[config.mk]
export PLATFORM = ihp-sg13g2
export DESIGN_NAME = reg_bank_ctrl
export DESIGN_NICKNAME = d
export VERILOG_FILES = /design/src/rtl/reg_bank_ctrl.sv
export SDC_FILE = /design/constraint.sdc
export NUM_CORES = 1
export LEC_CHECK = 0
export BUFFER_PORTS_ARGS = -buffer_cell sg13g2_buf_2
export CAP_MARGIN = 20
export CORE_UTILIZATION = 50
export DETAILED_ROUTE_END_ITERATION = 10
export GPL_ROUTABILITY_DRIVEN = 1
export MAX_ROUTING_LAYER = Metal4
export PLACE_DENSITY = 0.81
export SLEW_MARGIN = 40
export SYNTH_ARGS = -nofsm -noshare
export SYNTH_HDL_FRONTEND = slang
export SYNTH_SLANG_ARGS = --single-unit
[constraint.sdc]
create_clock -name clk -period 1.05 [get_ports clk]
set_input_delay 0.21 -clock clk [delete_from_list [all_inputs] [get_ports clk]]
set_output_delay 0.21 -clock clk [all_outputs]
set_load 0.03 [all_outputs]
[src/rtl/reg_bank_ctrl.sv]
// Bank controller for a windowed register file: current bank, return stack and writeback bank pipe.
// Optional perf counters are enabled by defining REG_BANK_PERF_EN.
module reg_bank_ctrl #(
    parameter int NUM_BANKS   = 5,
    parameter int BANK_W      = 3,
    parameter int STACK_DEPTH = 8,
    parameter int WB_LAT      = 2
) (
    input  logic                             clk,
    input  logic                             rst,
    input  logic                             issue_valid,
    input  logic                             pipe_stall,
    input  logic                             call_req,
    input  logic                             ret_req,
    input  logic                             we_in,
    output logic [BANK_W-1:0]                sel_read,
    output logic [BANK_W-1:0]                sel_write,
    output logic                             we_out,
    output logic [$clog2(STACK_DEPTH+1)-1:0] depth,
    output logic                             ovf_err,
    output logic                             unf_err,
    output logic [15:0]                      call_cnt,
    output logic [15:0]                      ret_cnt,
    output logic [$clog2(STACK_DEPTH+1)-1:0] max_depth
);

    localparam int DEPTH_W = $clog2(STACK_DEPTH + 1);
    localparam int PTR_W   = (STACK_DEPTH > 1) ? $clog2(STACK_DEPTH) : 1;

    typedef struct packed {
        logic              valid;
        logic [BANK_W-1:0] bank;
    } pipe_ent_t;

    logic [BANK_W-1:0]  sel_read_q, sel_read_d;
    logic [DEPTH_W-1:0] depth_q, depth_d;
    logic               ovf_q, ovf_d;
    logic               unf_q, unf_d;
    logic [BANK_W-1:0]  wr_hold_q;
    pipe_ent_t          pipe_q [WB_LAT];
    pipe_ent_t          pipe_d [WB_LAT];
    logic [BANK_W-1:0]  stack_q [STACK_DEPTH];
    logic               push, pop;
    logic [BANK_W-1:0]  next_bank;
    logic [PTR_W-1:0]   wr_ptr, rd_ptr;
    pipe_ent_t          tail;

    assign next_bank = (sel_read_q == BANK_W'(NUM_BANKS - 1)) ? '0 : sel_read_q + 1'b1;
    assign wr_ptr    = depth_q[PTR_W-1:0];
    assign rd_ptr    = PTR_W'(depth_q - 1'b1);
    assign tail      = pipe_q[WB_LAT-1];

    // Simultaneous call and return cancel out: no switch, no error, no count.
    always_comb begin
        sel_read_d = sel_read_q;
        depth_d    = depth_q;
        ovf_d      = 1'b0;
        unf_d      = 1'b0;
        push       = 1'b0;
        pop        = 1'b0;
        if (call_req && !ret_req) begin
            if (depth_q == DEPTH_W'(STACK_DEPTH)) begin
                ovf_d = 1'b1;
            end else begin
                push       = 1'b1;
                sel_read_d = next_bank;
                depth_d    = depth_q + 1'b1;
            end
        end else if (ret_req && !call_req) begin
            if (depth_q == '0) begin
                unf_d = 1'b1;
            end else begin
                pop        = 1'b1;
                sel_read_d = stack_q[rd_ptr];
                depth_d    = depth_q - 1'b1;
            end
        end
    end

    always_comb begin
        for (int i = 0; i < WB_LAT; i++) begin
            pipe_d[i] = pipe_q[i];
        end
        if (!pipe_stall) begin
            pipe_d[0] = '{valid: issue_valid, bank: sel_read_q};
            for (int i = 1; i < WB_LAT; i++) begin
                pipe_d[i] = pipe_q[i-1];
            end
        end
    end

    // NOTE: sequential state uses non-blocking assignments so every flop samples pre-edge values.
    always_ff @(posedge clk) begin
        if (rst) begin
            sel_read_q <= '0;
            depth_q    <= '0;
            ovf_q      <= 1'b0;
            unf_q      <= 1'b0;
            wr_hold_q  <= '0;
            for (int i = 0; i < WB_LAT; i++) begin
                pipe_q[i] <= '0;
            end
        end else begin
            sel_read_q <= sel_read_d;
            depth_q    <= depth_d;
            ovf_q      <= ovf_d;
            unf_q      <= unf_d;
            wr_hold_q  <= sel_write;
            for (int i = 0; i < WB_LAT; i++) begin
                pipe_q[i] <= pipe_d[i];
            end
        end
    end

    // NOTE: stack storage is left unreset; depth_q alone decides which entries are live.
    always_ff @(posedge clk) begin
        if (push) begin
            stack_q[wr_ptr] <= sel_read_q;
        end
    end

    assign sel_read  = sel_read_q;
    assign sel_write = tail.valid ? tail.bank : wr_hold_q;
    assign we_out    = we_in & tail.valid;
    assign depth     = depth_q;
    assign ovf_err   = ovf_q;
    assign unf_err   = unf_q;

`ifdef REG_BANK_PERF_EN
    logic [15:0]        call_cnt_q, ret_cnt_q;
    logic [DEPTH_W-1:0] max_depth_q;

    always_ff @(posedge clk) begin
        if (rst) begin
            call_cnt_q  <= '0;
            ret_cnt_q   <= '0;
            max_depth_q <= '0;
        end else begin
            if (push && call_cnt_q != 16'hFFFF) call_cnt_q <= call_cnt_q + 1'b1;
            if (pop && ret_cnt_q != 16'hFFFF)   ret_cnt_q  <= ret_cnt_q + 1'b1;
            if (depth_d > max_depth_q)          max_depth_q <= depth_d;
        end
    end

    assign call_cnt  = call_cnt_q;
    assign ret_cnt   = ret_cnt_q;
    assign max_depth = max_depth_q;
`else
    assign call_cnt  = '0;
    assign ret_cnt   = '0;
    assign max_depth = '0;
`endif

endmodule

# Word-level counts from Yosys, hierarchy flattened
# Memory sizes are Yosys's and may differ from the RTL's.
# Cells that the tools add are included.
[word_totals]
regBits = 12
latchBits = 0
ram_bits = 32
rom_bits = 0
output_inout_bits = 49
n_memories = 2
[op_classes]
add_sub_neg = 3
multipliers = 0
n_div = 0
magnitude_cmp = 0
eq_ne = 4
n_shift = 0
muxes = 22
bitwise = 5
n_reduce_logical = 9
[mem_list]
columns = ["memory", "words", "width", "read_ports", "rd_clocked_by_memory_dff", "write_ports", "line", "source"]
rows = [
  ["stack_q", 8, 3, 1, 0, 1, "42", "logic [BANK_W-1:0] stack_q [STACK_DEPTH];"],
  ["pipe_q", 2, 4, 2, 0, 2, "40", "pipe_ent_t pipe_q [WB_LAT];"],
]
[ops]
columns = ["op", "n"]
rows = [
  ["2-to-1 mux 4 bit", 6],
  ["2-to-1 mux 3 bit", 6],
  ["2-to-1 mux 1 bit", 9],
  ["2-to-1 mux 8 bit", 1],
  ["adder 4 x 1 -> 4 bit (second input constant)", 1],
  ["equality test 4 bit (second input constant)", 1],
  ["zero test 4 bit", 1],
  ["inequality test 2 bit (second input constant)", 2],
  ["subtractor 4 x 1 -> 4 bit (second input constant)", 1],
  ["adder 3 x 1 -> 3 bit (second input constant)", 1],
  ["equality test 3 bit (second input constant)", 1],
  ["AND reduction 3 bit", 1],
  ["OR reduction 3 bit", 1],
  ["logical AND 1 bit", 2],
  ["zero test 1 bit", 2],
  ["inverter 1 bit", 2],
  ["OR 1 bit", 2],
  ["nonzero test 2 bit", 1],
  ["OR reduction 2 bit", 1],
  ["AND 1 bit", 1],
]

# Depth between registers and ports, before layout
# Gate-level depths: netlist of run 1.
[depth]
word_depth = 5
mapped_depth = 7
depth_no_buf = 5

# Worst setup path after synthesis of run 1
# No wires, ideal clock.
[synth_timing]
path_kind = "register to register"
startpoint = "register depth_q[2] (netlist: depth[2])"
endpoint = "register sel_read_q[2] (netlist: sel_read[2])"
t_arrival_ps = 1021
required_ps = 933
path_slack_ps = -88
path_stages_with_launch = 7
period_less_slack_ps = 1138
path_cell_list = "dfrbpq_1 > buf_16 > mux4_1 > mux2_1 > mux2_1 > mux2_1 > and2_1"
[synth_via]
elab_chain_cells = 5
[synth_rtl]
columns = ["item", "line", "source"]
rows = [
  ["start: declaration", "36", "logic [DEPTH_W-1:0] depth_q, depth_d;"],
  ["start signal: assignment", "105", "depth_q <= depth_d;"],
  ["subtractor 4 x 1 -> 4 bit", "--", ""],
  ["memory (8 x 3 bit)", "--", ""],
  ["2-to-1 mux 3 bit", "70", "if (depth_q == '0) begin"],
  ["2-to-1 mux 3 bit", "69", "end else if (ret_req && !call_req) begin"],
  ["2-to-1 mux 3 bit", "61", "if (call_req && !ret_req) begin"],
  ["end signal: assignment", "104", "sel_read_q <= sel_read_d;"],
  ["end: declaration", "35", "logic [BANK_W-1:0] sel_read_q, sel_read_d;"],
]
# Parallel ways exist; a longest one is shown, timed or not. The select of a mux whose other input is x is not followed.
# A chain may end at the register's enable or synchronous reset.

# Worst setup path after layout of run 1
[layout_timing]
startpoint = "register depth_q[2] (netlist: depth[2])"
endpoint = "register sel_read_q[1] (netlist: sel_read[1])"
# The elaborated chain is that of the path after synthesis.

==> results.sh, run 1 <==
export IMPL_synth_compound_area_share_pct=6.21
export IMPL_cpLargestDelayFamily="compound AO/OA/AOI/OAI gates"
export IMPL_die_x_um=128
export IMPL_path_clk_slew_ns=0.05
export IMPL_worst_slew_pin_transition_ns=0.183
export IMPL_combPwrFrac_pct=14.7
export IMPL_clockBufferDepth=2
export IMPL_status="complete, but fails checks"
export IMPL_nFillCells=433
export IMPL_worstPathCellList="buf_8 -> nor3_2 -> buf_1 -> nand2b_1 -> a221oi_1 -> nor3_2 -> a21o_1"
export IMPL_setup_viol=1
export IMPL_yosysUniqueCellTypes=31
export IMPL_core_um2=8400
export IMPL_finalClockSkew_ns=0.00567
export IMPL_dieArea_um2=16400
export IMPL_synth_xor_area_share_pct=1.34
export IMPL_drive_gt1_share_pct=16.9
export IMPL_io_pin_count=56
export IMPL_pwr_share_clk_pct=19.9
export IMPL_leakage_nw=227
export IMPL_antenna_found_initial=0
export IMPL_numCtsBuffers=9
export IMPL_final_cells=332
export IMPL_initial_core_util_pct=51.4
export IMPL_slew_viol_final=0
export IMPL_htree_levels=3
export IMPL_diodes=0
export IMPL_cp_num_buf_inv=2
export IMPL_vias_per_cell=5.08
export IMPL_yosysTopAreaCellShare_pct=49.9
export IMPL_drtIter0Drc=59
export IMPL_cpMaxStageDelayCell="dfrbpq_2"
export IMPL_grt_max_degree=9
export IMPL_yosysSeqAreaShare_pct=49.9
export IMPL_crit_path_max_fanout=7
export IMPL_swShare_pct=19.7
export IMPL_multi_input_area_um2=1670
export IMPL_first_global_vias=1824
export IMPL_synthMuxAreaShare_pct=17.4
export IMPL_required_ns=1.17
export IMPL_layout_common_cells="tiehi, dfrbpq_1, tielo, mux2_1, buf_2"
export IMPL_cts_sinks=44
export IMPL_fp_row_count=24
export IMPL_clk_latency_ns=0.23
export IMPL_yosys_area_share_simple_pct=13.2
export IMPL_ys_ff_latch=44
export IMPL_num_vias=1686
export IMPL_die_y_um=128
export IMPL_synth_area_leaders="dfrbpq_1, mux2_1, buf_1"
export IMPL_cpMostUsedCell="nor3_2"
export IMPL_yosysWarnings=1
export IMPL_fin_crit_sh_pct=100
export IMPL_intPower_mw=2.98
export IMPL_drv_fanout=0
export IMPL_hold_slack_ns=0.152
export IMPL_layout_commonest_cell="tiehi"
export IMPL_cts_tree="done"
export IMPL_arrival_ns=1.17
export IMPL_period_minus_slack_ns=1.05
export IMPL_routabilityCongestion=0.638
export IMPL_syn_area_per_cell_um2=18.7
export IMPL_syn_to_final_growth_pct=18.9
export IMPL_fin_util_pct=61.1
export IMPL_crit_type="reg2reg"
export IMPL_hold_violations=0
export IMPL_p_seq_share_pct=65.4
export IMPL_regArea_um2=2160
export IMPL_drv_cap=0
export IMPL_first_pass_iters=4
export IMPL_rsz0062_at_grt="true"
export IMPL_violations="negative setup slack"
export IMPL_fmax_mhz=951
export IMPL_io_buffer_count=19
export IMPL_tap_cells=0
export IMPL_antenna_left=0
export IMPL_power_total_mw=3.72
export IMPL_hold_path_class="in2reg"
export IMPL_worst_path_largest_cell_delay_ns=0.21
export IMPL_yosysTopAreaCell="dfrbpq_1"
export IMPL_end_kind="flip-flop"
export IMPL_synth_comb_area_leader="multiplexers"
export IMPL_p_per_area_nw_per_um2=724
export IMPL_overflow=0
export IMPL_fin_nets=334
export IMPL_p_switching_mw=0.734
export IMPL_fin_ws_ns=-0.00179
export IMPL_grt_pass1_wl_um=11300
export IMPL_track_usage_pct=8.82
export IMPL_drcViolationCount=0
export IMPL_dp_cells=309
export IMPL_crit_path_start_kind="flip-flop"
export IMPL_slew_headroom_pct=92.7
export IMPL_hold_buffers=0
export IMPL_dp_hpwl_um=5650
export IMPL_synthCells=231
export IMPL_syn_area_um2=4320
export IMPL_routed_wl_um=7320
export IMPL_root_buffer="buf_4"
export IMPL_wl_per_cell_um=22.0
export IMPL_irDropWorstVdd_uv=6080
[final timing paths]
check	startpoint	endpoint	slack, ns	cells past startpoint
setup / recovery	depth[2]	sel_read[1]	-0.002	7
hold / removal	rst	depth[2]	0.15	2
setup reg to reg	depth[2]	sel_read[1]	-0.002	7
hold reg to reg	stack_q[0][0]	stack_q[0][0]	0.30	2
[routing by layer]
layer | track usage [%] | up-vias | wire length (um)
Metal5 | - | - | 0
Metal4 | 0.117 | 0 | 135
Metal2 | 14.2 | 757 | 3600
Metal1 | - | 900 | -
Metal3 | 11.3 | 29 | 3580
[power groups by stage]
stage / clock [mW] / combinational (mW) / sequential (mW)
after floorplan: 0 / 0.435 / 2.46
after CTS: 0.762 / 0.491 / 2.43
after global placement: 0 / 0.484 / 2.46
after detailed placement: 0 / 0.488 / 2.46
after global routing: 0.832 / 0.590 / 2.44
final: 0.741 / 0.546 / 2.43
[through the flow]
stage / instance area, um2 / setup WS, ns / TNS, ns
6_report: 5140 / -0.00179 / -0.00179
5_1_grt: 5140 / -0.0561 / -0.103
4_1_cts: 5040 / 0.00104 / 0
3_5_place_dp: 4870 / -0.00649 / -0.00649
3_3_place_gp: 4870 / 0.00584 / 0
2_1_floorplan: 4900 / -0.00988 / -0.00988
[synthesized netlist by cell type]
master    count
buf_1        39
mux4_1        4
xnor2_1       3
buf_2         4
nor3_2        2
a22oi_1       2
o21ai_1       6
nand2_2       1
tiehi         1
buf_16        2
nand3_1       2
and2_1        6
buf_4         1
tielo         1
nor2_1        7
mux2_1       33
nand2b_1     12
buf_8         2
nor2b_1       6
dfrbpq_1     44
xor2_1        1
a21oi_1      15
nand2_1      15
a221oi_1      3
nand2b_2      1
nor2_2        1
and4_1        2
nor3_1        7
nor2b_2       1
inv_1         6
a21o_1        1
[cell families (layout without fill, tap and decap cells)]
group,Yosys count,in the layout
and+or+nand+nor,63,63
buffers and inverters,54,77
DFF,44,44
muxes,37,37
AOI/OAI and AO/OA,27,27
xor gates and xnor gates,4,4
other,2,80
[registers in the layout (all words and copies together), names as in the netlist]
signal	flops
depth	4
wr_hold_q	3
sel_read	3
unf_err	1
ovf_err	1
stack_q	24
pipe_q	8
[timing repair]
action / CTS / global route
setup buffers: 0 / 7
endpoints found under the setup margin: 0 / 17
hold endpoints to repair: 0 / 0
gates resized for setup: 0 / 10
[layout make-up]
cell class                 count  area share (%)
clock buffer                  12            2.97
timing repair buffer          55            10.1
sequential                    44            42.1
clock inverter                 4           0.424
inverter                       6           0.636
tie                           80            11.3
multi-input combinational    131            32.5
No activity file was read; power rests on OpenSTA's default activity.
==> run 2, diff against run 1 <==
--- a/config.mk
+++ b/config.mk
@@ -5,8 +5,9 @@
 export SDC_FILE = /design/constraint.sdc
 export NUM_CORES = 1
 export LEC_CHECK = 0
+export ABC_AREA = 1
 export BUFFER_PORTS_ARGS = -buffer_cell sg13g2_buf_2
-export CAP_MARGIN = 20
+export CAP_MARGIN = 40
 export CORE_UTILIZATION = 50
 export DETAILED_ROUTE_END_ITERATION = 10
 export GPL_ROUTABILITY_DRIVEN = 1
==> run 2 against run 1 <==
  * The run now ends clean
  * Register-to-register slack improved by 0.03 ns
  * First-iteration DRC count is 83% higher
  * Utilization is 1.7 points higher
  * Sequential share of layout area fell by 1.1 points
  * Via count grew 26%
  * Synthesized cell count grew 35%
  * Non-clock buffer count rose by 2
  * Critical path type unchanged
==> results.sh, run 2 <==
export IMPL_fp_row_count=24
export IMPL_drcViolationCount=0
export IMPL_synthTopCellsByCount="nand2_1, dfrbpq_1, buf_1"
export IMPL_dpl_worst_slack_ns=-0.0227
export IMPL_slew_headroom_pct=91.1
export IMPL_die_x_um=128
export IMPL_setup_viol=0
export IMPL_track_usage_pct=9.71
export IMPL_antenna_found_initial=0
export IMPL_grt_max_degree=9
export IMPL_yosysWarnings=1
export IMPL_syn_area_um2=4340
export IMPL_core_um2=8400
export IMPL_leakage_nw=215
export IMPL_largest_reg_flops=24
export IMPL_overflow=0
export IMPL_rr_startpoint="depth[1]"
export IMPL_crit_path_start_kind="flip-flop"
export IMPL_fmax_mhz=981
export IMPL_hold_buffers=0
export IMPL_cts_tree="done"
export IMPL_p_per_area_nw_per_um2=876
export IMPL_first_global_vias=2069
export IMPL_drv_fanout=0
export IMPL_worst_path_largest_cell_delay_ns=0.22
export IMPL_yosysMostFrequentCell="nand2_1"
export IMPL_ys_ff_latch=44
export IMPL_final_cells=420
export IMPL_end_kind="flip-flop"
export IMPL_yosysUniqueCellTypes=24
export IMPL_routed_wl_um=8080
export IMPL_required_ns=1.16
export IMPL_yosysSeqAreaShare_pct=49.7
export IMPL_drive_gt1_share_pct=15.0
export IMPL_diodes=0
export IMPL_regMostFlops="stack_q"
export IMPL_wl_per_cell_um=19.2
export IMPL_hold_path_class="in2reg"
export IMPL_layout_commonest_cell="nand2_1"
export IMPL_die_y_um=128
export IMPL_drtIter0Drc=108
export IMPL_root_buffer="buf_4"
export IMPL_grt_pass1_wl_um=12600
export IMPL_cts_sinks=44
export IMPL_yosysTopAreaCellShare_pct=49.7
export IMPL_crit_type="reg2reg"
export IMPL_tap_cells=0
export IMPL_syn_to_final_growth_pct=21.7
export IMPL_cp_startpoint="depth[1]"
export IMPL_finalClockSkew_ns=0.00551
export IMPL_arrival_ns=1.13
export IMPL_initial_core_util_pct=51.6
export IMPL_worst_slew_pin_transition_ns=0.223
export IMPL_crit_path_max_fanout=6
export IMPL_cpMaxStageDelayCell="dfrbpq_2"
export IMPL_fin_nets=423
export IMPL_io_buffer_count=19
export IMPL_hold_violations=0
export IMPL_rsz0062_at_grt="true"
export IMPL_power_total_mw=4.62
export IMPL_syn_area_per_cell_um2=13.9
export IMPL_period_minus_slack_ns=1.02
export IMPL_dp_cells=393
export IMPL_dp_hpwl_um=6320
export IMPL_num_vias=2120
export IMPL_vias_per_cell=5.05
export IMPL_htree_levels=3
export IMPL_antenna_left=0
export IMPL_dpl_instance_area_um2=4980
export IMPL_yosysTopAreaCell="dfrbpq_1"
export IMPL_finalSetupTns_ns=0
export IMPL_cpMostUsedCell="nand2_2"
export IMPL_path_clk_slew_ns=0.04
export IMPL_clockBufferDepth=2
export IMPL_irDropWorstVdd_uv=9500
export IMPL_fin_ws_ns=0.0305
export IMPL_dieArea_um2=16400
export IMPL_io_pin_count=56
export IMPL_status="complete, no violations"
export IMPL_min_delay_start="call_req"
export IMPL_worstPathCellList="nor2_2 -> nand2_2 -> inv_2 -> nand2_2 -> nand2_2 -> nand2_2 -> buf_1 -> nand3_1 -> nand2_1 -> nor2_1"
export IMPL_numCtsBuffers=9
export IMPL_drv_cap=0
export IMPL_first_pass_iters=4
export IMPL_fin_crit_sh_pct=97.1
export IMPL_synth_area_leaders="dfrbpq_1, nand2_1, buf_1"
export IMPL_fin_area_um2=5280
export IMPL_synthCells=312
export IMPL_clk_latency_ns=0.23
export IMPL_synth_top_flop_cell="dfrbpq_1"
export IMPL_layout_common_cells="nand2_1, tiehi, dfrbpq_1, tielo, buf_1"
export IMPL_routabilityCongestion=0.636
export IMPL_slew_viol_final=0
run 2: worst max-delay path: cells and delay by family (launching register included):
family / cells / cell delay (ns)
and+or+nand+nor: 8 / 0.53
DFF: 1 / 0.22
buffers and inverters: 2 / 0.15
run 2: area by class of cell:
class | instances | area, um2
Sequential cell | 44 | 2160
Clock inverter | 4 | 21.8
Multi-Input combinational cell | 201 | 1730
Clock buffer | 11 | 145
Tie cell | 80 | 581
Fill cell | 446 | 3120
Timing Repair Buffer | 57 | 495
Inverter | 23 | 149
run 2: repair_timing:
| item | 4_1_cts | 5_1_grt |
|---|---|---|
| endpoints found under the setup margin | 3 | 24 |
| pin swaps | 0 | 5 |
| resized for setup | 1 | 9 |
| setup buffers | 2 | 10 |
run 2: stage by stage:
step	utilization [%]	hold WS (ns)
after floorplan	-	0.263
final	62.8	0.120
after detailed placement	59.3	0.283
after CTS	61.6	0.112
after global placement	59.3	0.278
after global routing	62.8	0.107
run 2: where the power goes:
group	internal, mW	switching [mW]	total, mW
registers	2.74	0.154	2.89
clock network	0.347	0.377	0.725
logic	0.365	0.643	1.01
run 2: routing by layer:
metal | track usage [%] | up-vias | wire (um)
Metal5 | - | - | 0
Metal4 | 0 | 0 | 241
Metal3 | 11.5 | 46 | 3630
Metal2 | 17.1 | 939 | 4210
Metal1 | - | 1135 | -
run 2: logic make-up after synthesis:
group,after synthesis,synth area share [%]
flops,44,49.7
other cells,2,0.334
buf+inv,65,10.7
compound gates,45,9.45
simple gates,152,28.5
xor+xnor,4,1.34
run 2: path summary, 6_finish.rpt:
path | endpoint | slack [ns] | cells past startpoint
min reg2reg | pipe_q[0][4] | 0.29 | 2
min | unf_err | 0.12 | 2
max reg2reg | depth[3] | 0.03 | 10
max | depth[3] | 0.03 | 10
==> run 3, diff against run 2 <==
--- a/config.mk
+++ b/config.mk
@@ -9,6 +9,7 @@
 export BUFFER_PORTS_ARGS = -buffer_cell sg13g2_buf_2
 export CAP_MARGIN = 40
 export CORE_UTILIZATION = 50
+export CTS_BUF_LIST = sg13g2_buf_8 sg13g2_buf_16
 export DETAILED_ROUTE_END_ITERATION = 10
 export GPL_ROUTABILITY_DRIVEN = 1
 export MAX_ROUTING_LAYER = Metal4
==> run 3 against run 2 <==
  * Hold slack improved by 0.068 ns
  * Via count is 0.57% lower
  * Die area did not move
  * Critical path type unchanged
  * Critical endpoint unchanged
==> results.sh, run 3 (synthesis gave the netlist of run 2 again) <==
export IMPL_status="complete, no violations"
export IMPL_dpl_instance_area_um2=4980
export IMPL_hold_slack_ns=0.188
export IMPL_io_buffer_count=19
export IMPL_routed_wl_um=8210
export IMPL_fin_ws_ns=0.00777
export IMPL_grt_max_degree=9
export IMPL_cts_sinks=44
export IMPL_period_minus_slack_ns=1.04
export IMPL_slew_headroom_pct=91.2
export IMPL_crit_end="depth[3]"
export IMPL_fin_nets=422
export IMPL_antenna_found_initial=0
export IMPL_final_cells=419
export IMPL_syn_to_final_growth_pct=23.1
export IMPL_core_um2=8400
export IMPL_crit_type="reg2reg"
export IMPL_hold_path_class="in2reg"
export IMPL_drive_gt1_share_pct=14.8
export IMPL_layout_commonest_cell="nand2_1"
export IMPL_grt_pass1_wl_um=12600
export IMPL_slew_viol_final=0
export IMPL_regMostFlops="stack_q"
export IMPL_rrSetupSlack_ns=0.008
export IMPL_dr_wl_metal3_um=3570
export IMPL_nFillCells=450
export IMPL_largest_reg_flops=24
export IMPL_io_pin_count=56
export IMPL_hold_buffers=0
export IMPL_wl_per_cell_um=19.6
export IMPL_drv_fanout=0
export IMPL_initial_core_util_pct=51.6
export IMPL_antenna_left=0
export IMPL_arrival_ns=1.09
export IMPL_rsz0062_at_grt="true"
export IMPL_vias_per_cell=5.03
export IMPL_tap_cells=0
export IMPL_end_kind="flip-flop"
export IMPL_track_usage_pct=9.75
export IMPL_clk_latency_ns=0.17
export IMPL_drtIter0Drc=105
export IMPL_setup_viol=0
export IMPL_numCtsBuffers=9
export IMPL_finalClockSkew_ns=0.00367
export IMPL_fin_crit_sh_pct=99.3
export IMPL_dieArea_um2=16400
export IMPL_routabilityCongestion=0.636
export IMPL_cts_tree="done"
export IMPL_dp_hpwl_um=6320
export IMPL_fmax_mhz=959
export IMPL_root_buffer="buf_8"
export IMPL_dr_wl_metal4_um=368
export IMPL_drcViolationCount=0
export IMPL_path_clk_slew_ns=0.03
export IMPL_r2r_end="depth[3]"
export IMPL_diodes=0
export IMPL_die_y_um=128
export IMPL_overflow=0
export IMPL_htree_levels=3
export IMPL_crit_path_max_fanout=6
export IMPL_cp_startpoint="depth[1]"
export IMPL_num_vias=2108
export IMPL_required_ns=1.10
export IMPL_first_global_vias=2057
export IMPL_layout_common_cells="nand2_1, tiehi, dfrbpq_1, tielo, buf_1"
export IMPL_p_per_area_nw_per_um2=933
export IMPL_leakage_nw=213
export IMPL_crit_path_start_kind="flip-flop"
export IMPL_dp_cells=393
export IMPL_fp_row_count=24
export IMPL_die_x_um=128
export IMPL_irDropWorstVdd_uv=7910
export IMPL_worst_slew_pin_transition_ns=0.220
export IMPL_first_pass_iters=4
export IMPL_metal2Wirelength_um=4270
export IMPL_hold_violations=0
export IMPL_drv_cap=0
export IMPL_r2r_cells=10
export IMPL_dpl_worst_slack_ns=-0.0227
export IMPL_clockBufferDepth=2
export IMPL_fin_util_pct=63.6
export IMPL_fin_area_um2=5340
export IMPL_rr_startpoint="depth[1]"
-- run 3: cell types whose count changed in the layout (fill, tap and decap cells not counted), sizes merged --
cell | before | now
inv | 27 | 29
buf | 68 | 65
-- run 3: worst min-delay path by stage --
stage	to	slack (ns)	startpoint	cells past startpoint
6_report	unf_err	0.19	call_req	2
4_1_cts	unf_err	0.18	call_req	2
5_1_grt	unf_err	0.18	call_req	2
3_3_place_gp	stack_q[1][0]	0.28	stack_q[1][0]	2
3_5_place_dp	stack_q[3][0]	0.28	stack_q[3][0]	2
2_1_floorplan	depth[1]	0.26	rst	1
-- run 3: layout make-up --
type / instances / area [um2] / area share, %
Timing Repair Buffer: 56 / 474 / 8.86
Clock inverter: 6 / 32.7 / 0.611
Clock buffer: 9 / 212 / 3.97
Inverter: 23 / 145 / 2.72
Multi-Input combinational cell: 201 / 1740 / 32.5
Tie cell: 80 / 581 / 10.9
Sequential cell: 44 / 2160 / 40.5
-- run 3: timing repair --
| item | 4_1_cts | 5_1_grt |
|---|---|---|
| endpoints found under the setup margin | 1 | 17 |
| pin swaps | 0 | 3 |
| resized for setup | 0 | 8 |
| setup buffers | 0 | 12 |
-- run 3: stage by stage --
step	total power [mW]	TNS, ns
floorplan	3.59	-0.00758
global placement	3.84	0
detailed placement	3.87	-0.0693
CTS	4.97	-0.00218
global route	5.24	-0.470
finish	4.98	0
-- run 3: worst max-delay path, cell delays in order (launching register included) --
cell and delay, ns:
dfrbpq_2 0.21, nor2_2 0.08, nand2_2 0.07, inv_2 0.06, nand2_2 0.06, nand2_2 0.08
nand2_2 0.10, buf_1 0.10, nand3_1 0.05, nand2_1 0.05, nor2_1 0.06
-- run 3: routing by layer --
| layer | vias up | part of all wire [%] | track usage (%) |
|---|---|---|---|
| Metal5 | - | 0 | - |
| Metal2 | 910 | 52 | 17.5 |
| Metal1 | 1129 | - | - |
| Metal4 | 0 | 4.5 | 0 |
| Metal3 | 69 | 43 | 11.3 |
-- run 3: report_power, final --
group / switching, mW / internal (mW)
combinational: 0.644 / 0.360
sequential: 0.164 / 2.75
clock: 0.424 / 0.646
total: 1.23 / 3.75
